`config.mk`:
```
export PLATFORM = ihp-sg13g2
export DESIGN_NAME = inst_mem_prog
export DESIGN_NICKNAME = d
export VERILOG_FILES = /design/src/rtl/inst_mem_prog.sv
export SDC_FILE = /design/constraint.sdc
export NUM_CORES = 2
export LEC_CHECK = 0
export BUFFER_PORTS_ARGS = -buffer_cell sg13g2_buf_2
export CORE_ASPECT_RATIO = 1.1
export CORE_MARGIN = 20
export CORE_UTILIZATION = 60
export DETAILED_ROUTE_END_ITERATION = 10
export PLACE_DENSITY = 0.84
export SLEW_MARGIN = 20
export SYNTH_ARGS = -nofsm -noshare
export SYNTH_HDL_FRONTEND = slang
export SYNTH_SLANG_ARGS = --single-unit
export TNS_END_PERCENT = 30
```
`constraint.sdc`:
```
create_clock -name clk -period 4.9 [get_ports clk]
set_input_delay 0.735 -clock clk [delete_from_list [all_inputs] [get_ports clk]]
set_output_delay 0.735 -clock clk [all_outputs]
set_load 0.01 [all_outputs]
```
`src/rtl/inst_mem_prog.sv`:
```
// Loadable synchronous instruction memory: valid/ready program load port, 1-cycle fetch port.
// Optional build macro INST_PARITY_EN adds a stored even-parity bit per word, checked on fetch.
module inst_mem_prog #(
    parameter int INST_W = 10,
    parameter int ADDR_W = 8,
    parameter int DEPTH  = 256
) (
    input  logic              clk,
    input  logic              rst,
    input  logic              load_start,
    input  logic              load_valid,
    input  logic [INST_W-1:0] load_data,
    input  logic              load_par,
    input  logic              load_last,
    output logic              load_ready,
    output logic              load_done,
    output logic [ADDR_W:0]   prog_len,
    input  logic              fetch_req,
    input  logic [ADDR_W-1:0] fetch_addr,
    output logic [INST_W-1:0] inst_out,
    output logic              inst_valid,
    output logic              halt_seen,
    output logic              parity_err
);

`ifdef INST_PARITY_EN
    localparam int MEM_W = INST_W + 1;

    function automatic logic evenPar(input logic [INST_W-1:0] word);
        return ^word;
    endfunction
`else
    localparam int MEM_W = INST_W;
    logic unusedPar;
    assign unusedPar = load_par;
`endif

    typedef enum logic [1:0] {EMPTY, LOAD, READY} stateT;

    stateT             state;
    logic [ADDR_W-1:0] wPtr;
    logic [MEM_W-1:0]  mem [DEPTH];

    logic              writeEn;
    logic              lastWord;
    logic              inRange;
    logic [MEM_W-1:0]  memWord;
    logic [MEM_W-1:0]  rdWord;
    logic [INST_W-1:0] fetchWord;
    logic              fetchPerr;

    // A word presented together with load_start is dropped: the restart takes priority.
    assign writeEn  = (state == LOAD) && load_valid && !load_start;
    assign lastWord = load_last || (wPtr == ADDR_W'(DEPTH - 1));
    assign inRange  = {1'b0, fetch_addr} < prog_len;
    assign rdWord   = mem[fetch_addr];

`ifdef INST_PARITY_EN
    assign memWord = {load_par, load_data};
`else
    assign memWord = load_data;
`endif

    always_ff @(posedge clk) begin
        if (writeEn)
            mem[wPtr] <= memWord;
    end

    // Out-of-range reads and parity failures both deliver the all-zero halt word.
    always_comb begin
        fetchWord = '0;
        fetchPerr = 1'b0;
        if (inRange) begin
            fetchWord = rdWord[INST_W-1:0];
`ifdef INST_PARITY_EN
            if (rdWord[INST_W] != evenPar(rdWord[INST_W-1:0])) begin
                fetchPerr = 1'b1;
                fetchWord = '0;
            end
`endif
        end
    end

    always_ff @(posedge clk) begin
        if (rst) begin
            state      <= EMPTY;
            wPtr       <= '0;
            prog_len   <= '0;
            load_ready <= 1'b0;
            load_done  <= 1'b0;
            inst_out   <= '0;
            inst_valid <= 1'b0;
            halt_seen  <= 1'b0;
            parity_err <= 1'b0;
        end else begin
            load_done  <= 1'b0;
            inst_valid <= 1'b0;
            parity_err <= 1'b0;
            if (load_start) begin
                state      <= LOAD;
                load_ready <= 1'b1;
                wPtr       <= '0;
                prog_len   <= '0;
                halt_seen  <= 1'b0;
            end else begin
                case (state)
                    LOAD: begin
                        if (load_valid) begin
                            wPtr <= wPtr + 1'b1;
                            if (lastWord) begin
                                state      <= READY;
                                load_ready <= 1'b0;
                                load_done  <= 1'b1;
                                prog_len   <= {1'b0, wPtr} + 1'b1;
                            end
                        end
                    end
                    READY: begin
                        // fetch stage boundary: result registered one cycle after the request
                        if (fetch_req) begin
                            inst_valid <= 1'b1;
                            inst_out   <= fetchWord;
                            parity_err <= fetchPerr;
                            if (fetchWord[INST_W-1 -: 4] == 4'b0000)
                                halt_seen <= 1'b1;
                        end
                    end
                    default: ;
                endcase
            end
        end
    end

endmodule
```
# Yosys cells after proc, flatten, opt, wreduce, memory -nomap -nowiden
# Memories as Yosys holds them, arrays and structs flattened.
# Cells that the tools add are included.
dict set report word_totals {
  ramBits 2560
  word_cells 49
  mem_bits_ro 0
  mem_count 1
  ff_bits 33
  latchBits 0
  in_bits 25
}
# memory depth width read_ports rd_clocked_by_memory_dff write_ports line_no
set mem_list {}
lappend mem_list {mem 256 10 1 0 1 42} ;# logic [MEM_W-1:0] mem [DEPTH];
dict set report op_classes {
  addsub 2
  n_mul 0
  shifts 0
  eq_ne 3
  n_bitwise 4
  div_mod_pow 0
  n_mux 13
  reduce_logical 16
  order_cmp 1
}
# cell n
set op_table {}
lappend op_table {{$mux W1} 12}
lappend op_table {{$reduce_and A3 Y1} 4}
lappend op_table {{$mux W10} 1}
lappend op_table {{$add A8 B1 Y9 const B} 1}
lappend op_table {{$lt A8 B9 Y1} 1}
lappend op_table {{$add A8 B1 Y8 const B} 1}
lappend op_table {{$eq A8 B8 Y1 const B} 1}
lappend op_table {{$reduce_bool A2 Y1} 3}
lappend op_table {{$logic_not A4 Y1} 1}
lappend op_table {{$not A1 Y1} 4}
lappend op_table {{$reduce_or A4 Y1} 1}
lappend op_table {{$reduce_or A3 Y1} 1}
lappend op_table {{$eq A2 B1 Y1 const B} 1}
lappend op_table {{$eq A2 B2 Y1 const B} 1}
lappend op_table {{$logic_and A1 B1 Y1} 2}
lappend op_table {{$reduce_and A2 Y1} 1}
lappend op_table {{$reduce_or A2 Y1} 1}
lappend op_table {{$logic_not A1 Y1} 1}
lappend op_table {{$logic_or A1 B1 Y1} 1}

# Logic depth before layout (Yosys ltp)
dict set report logic_depth {
  word_depth 6
  depth_mapped 13
}

# Least setup slack after synthesis
# Ideal clock, no wire load.
dict set report synth_timing {
  kind {input-to-reg}
  from {input port fetch_addr[2]}
  to {register inst_out[5]}
  arrival_ns 2.002
  path_stages 11
  required_time_ns 4.778
  path_slack_ns 2.776
  cell_sequence {buf_16 > buf_16 > buf_16 > buf_8 > buf_4 > mux4_1 > mux4_1 > a22oi_1 > nand2_1 > a221oi_1 > o21ai_1}
}
dict set report synth_between {
  elab_chain_len 2
}
# item line_no
set synth_lines {}
lappend synth_lines {{from (decl)} 19} ;# input logic [ADDR_W-1:0] fetch_addr,
lappend synth_lines {{$mem_v2 Z256 W10 or $lt A8 B9 Y1 (tied branches)} n/a}
lappend synth_lines {{$mux W10 (*)} 73} ;# if (inRange) begin
lappend synth_lines {{to (signal assigned)} 122} ;# inst_out <= fetchWord;
lappend synth_lines {{to (decl)} 20} ;# output logic [INST_W-1:0] inst_out,
# Every way passes the cells marked *; elsewhere a longest branch is shown, timed or not.
# A chain may end at the register's enable or synchronous reset.

# Final worst setup path
dict set report layout_timing {
  from {input port fetch_addr[0]}
  to {register halt_seen}
}
dict set report layout_between {
  elab_chain_len 4
}
# item line_no
set layout_lines {}
lappend layout_lines {{$mem_v2 Z256 W10 or $lt A8 B9 Y1 (tied branches)} n/a}
lappend layout_lines {{$mux W10 (*)} 73}
lappend layout_lines {{$logic_not A4 Y1 (*)} 124} ;# if (fetchWord[INST_W-1 -: 4] == 4'b0000)
lappend layout_lines {{$reduce_and A3 Y1 (no line) (*)} n/a}
lappend layout_lines {{to (signal assigned)} 93} ;# halt_seen <= 1'b0;
lappend layout_lines {{to (signal assigned)} 104} ;# halt_seen <= 1'b0;
lappend layout_lines {{to (signal assigned)} 125} ;# halt_seen <= 1'b1;
lappend layout_lines {{to (decl)} 22} ;# output logic halt_seen,
# Marked as above.

==> results by group <==
Drt
  – WL/cell: 41.8 um
  – DRC: 0
  – Initial drt markers: 4978
  – Metal4 wire len: 23600 um
  – DR vias: 73400
  – Via density: 6.62
  – Routed wire length: 463000 um
  – DR WL Metal3: 197000 um
  – DRT Pass-1 Iters: 5
  – DRT antenna net count: 0
  – Metal2 wire length: 242000 um

Clock network
  – Clock Latency Late Sink: 0.47 ns
  – CTS clk-pin slew, worst paths: 0.02 ns
  – Setup bufs post-CTS: 0
  – Hold-fix buffers, CTS: 0
  – CTS Buf Count: 405
  – CTS max path bufs: 4
  – Post-CTS Resized: 0
  – H-tree depth: 6
  – CTS tree: built
  – Clock Sinks: 2592
  – Root buffer cell: buf_16

Critical path
  – WP data required: 5.25 ns
  – Worst setup startpoint: fetch_addr[0]
  – Worst r2r src: wPtr[0]$_SDFFE_PP0P_
  – Slowest CP cell: nor2_1
  – CP startpoint kind: input pin
  – CP Class: in -> reg
  – CP max FO: 8
  – CP Cell Sequence: buf_2 -> buf_1 -> nor2_1 -> a221oi_1 -> or4_1 -> a22oi_1 -> nand4_1 -> a22oi_1 -> nand4_1 -> nand2b_2
  – Critical path arrival: 3.96 ns
  – Max incr delay on CP: 0.71 ns
  – CP endpoint kind: flip-flop

Placed design
  – # port buffers: 46
  – Placed insts: 10700
  – Routability Congestion: 0.525
  – HPWL Detailed: 349000 um
  – Post-DP Area: 238000 um2
  – Setup Slack @ Placement: 0.847 ns

Yosys
  – Yosys warning total: 1
  – Mean area per synthesized cell: 28.4 um2
  – Synth cell types: 41
  – Sequential fraction of the synthesis area: 57.3%
  – Cells after synthesis: 7811
  – Post-synthesis cell area: 222000 um2
  – Seq cells post-synth: 2592

Floorplanning
  – Die ar.: 420000 um2
  – FP Rows: 167
  – Top Ports: 49
  – Die Span Y: 677 um
  – Starting Density: 60.6%
  – Core area: 365000 um2
  – Tapcell count: 0
  – Chip width: 619 um

Global route
  – All-Layer GR Usage: 13.7%
  – Initial antenna violation count: 6
  – Vias in the first global route: 77200
  – First-pass GRT wire length: 667000 um
  – Grt ovf: 0
  – Pin count of the biggest net entering global routing: 17

STA
  – Final setup fails: 0
  – FMAX: 277 MHz
  – RSZ-0062 raised after global routing: no
  – Tmin final: 3.61 ns
  – Period Utilization, post-route: 73.7%
  – Worst Skew: 0.0168 ns
  – Final worst slack: 1.29 ns
  – Final Hold Viols: 0
  – Slew Viols, Final: 0
  – Worst slew margin: 48.1%
  – Max-fanout violation count: 2
  – Worst slew pin tran: 1.30 ns
  – Total negative setup slack: 0 ns

Cells and area
  – Fin cells: 11100
  – Util after Layout: 70.3%
  – Final #Nets: 11100
  – Final instance area: 257000 um2
  – Fraction of layout cells with a size suffix above 1: 4.84%
  – P&R area growth vs syn: 15.9%

Worst hold path
  – Hold_sp: inst_out[9]$_SDFFE_PP0P_
  – Hold WC Path Type: reg -> reg

Pwr
  – VDD IR max: 0.00440 V
  – PwrDens: 192 nW/um2
  – Leak pwr: 8790 nW

Status
  – Failing checks: fanout limit
  – Status: finished, violations left

Flow run
  – Max-cap violation count: 0
-- power breakdown --
part / internal [mW] / switching (mW) / total (mW)
clock: 12.4 / 6.37 / 18.8
sequential: 28.7 / 0.0121 / 28.7
combinational: 0.748 / 0.985 / 1.73
total: 41.8 / 7.37 / 49.2
-- kinds of logic after synthesis --
| kind of cell | after synthesis | share of synthesized area [%] |
|---|---|---|
| AO/OA/AOI/OAI | 252 | 1.18 |
| buffers and inverters | 914 | 5.10 |
| other | 2 | 0.00655 |
| flip-flops | 2592 | 57.3 |
| AND/OR/NAND/NOR | 663 | 2.45 |
| multiplexers | 3376 | 33.9 |
| XOR/XNOR | 12 | 0.0786 |
-- Yosys cell counts, drive strengths merged --
master / instances / share of area [%]
a21o: 6 / 0.034
a21oi: 58 / 0.24
a221oi: 29 / 0.19
a22oi: 74 / 0.36
and2: 12 / 0.049
and3: 4 / 0.023
and4: 3 / 0.020
buf: 896 / 5.1
dfrbpq: 2592 / 57
inv: 18 / 0.047
mux2: 2682 / 22
mux4: 694 / 12
nand2: 330 / 1.1
nand2b: 61 / 0.26
nand3: 35 / 0.14
nand3b: 3 / 0.017
nand4: 20 / 0.098
nor2: 111 / 0.37
nor2b: 29 / 0.12
nor3: 23 / 0.10
nor4: 17 / 0.088
o21ai: 85 / 0.35
or2: 6 / 0.025
or3: 4 / 0.023
or4: 5 / 0.033
tiehi: 1 / 0.0033
tielo: 1 / 0.0033
xnor2: 4 / 0.026
xor2: 8 / 0.052
-- cells in the final DEF (no fill, tap or decap), drive strengths merged, types with 35 or more instances in the layout --
cell / Yosys / final
mux2: 2682 / 2682
dfrbpq: 2592 / 2592
tiehi: 1 / 2592
buf: 896 / 1577
mux4: 694 / 694
nand2: 330 / 330
nor2: 111 / 111
o21ai: 85 / 85
a22oi: 74 / 74
nand2b: 61 / 61
a21oi: 58 / 58
nand3: 35 / 35
-- sequential cells by signal, summed over array words and instances (netlist names) --
| register | cells |
|---|---|
| inst_out | 10 |
| load_done | 1 |
| inst_valid | 1 |
| wPtr | 8 |
| halt_seen | 1 |
| mem | 2560 |
| state | 2 |
| prog_len | 9 |
-- critical path: cells and delay by family --
kind,cells,cell delay [ns]
buffers and inverters,2,0.42
AND/OR/NAND/NOR,5,1.69
AO/OA/AOI/OAI,3,1.08
-- per-layer routing --
layer	vias to the layer above	global-route usage [%]	share of wire [%]
Metal2	35400	33.8	52
Metal5	-	0.0890	0.31
Metal4	102	1.02	5.1
Metal3	2414	21.2	42
Metal1	35400	-	-
-- path summary, 6_finish.rpt --
path / to / slack (ns) / cells past startpoint
min: inst_out[9]$_SDFFE_PP0P_ / 0.29 / 2
min reg2reg: inst_out[9]$_SDFFE_PP0P_ / 0.29 / 2
max reg2reg: mem[53][4]$_DFFE_PP_ / 1.80 / 7
max: halt_seen$_SDFFE_PP0P_ / 1.29 / 10
-- through the flow --
stage | hold slack, ns | power (mW)
2_1_floorplan | 0.287 | 30.3
3_3_place_gp | 0.283 | 30.6
3_5_place_dp | 0.278 | 30.6
4_1_cts | 0.252 | 49.0
5_1_grt | 0.274 | 49.9
6_report | 0.286 | 49.2
-- layout make-up --
| class | instances | area (um2) |
|---|---|---|
| flip-flops and latches | 2592 | 127000 |
| fillers | 13900 | 109000 |
| multi-input cells | 4303 | 83300 |
| clock buffers | 417 | 18900 |
| tie cells | 2593 | 18800 |
| repair buffers | 1160 | 8660 |
| inverters | 18 | 103 |
| diodes | 2 | 10.9 |
Power figures use the tool's default switching activity.
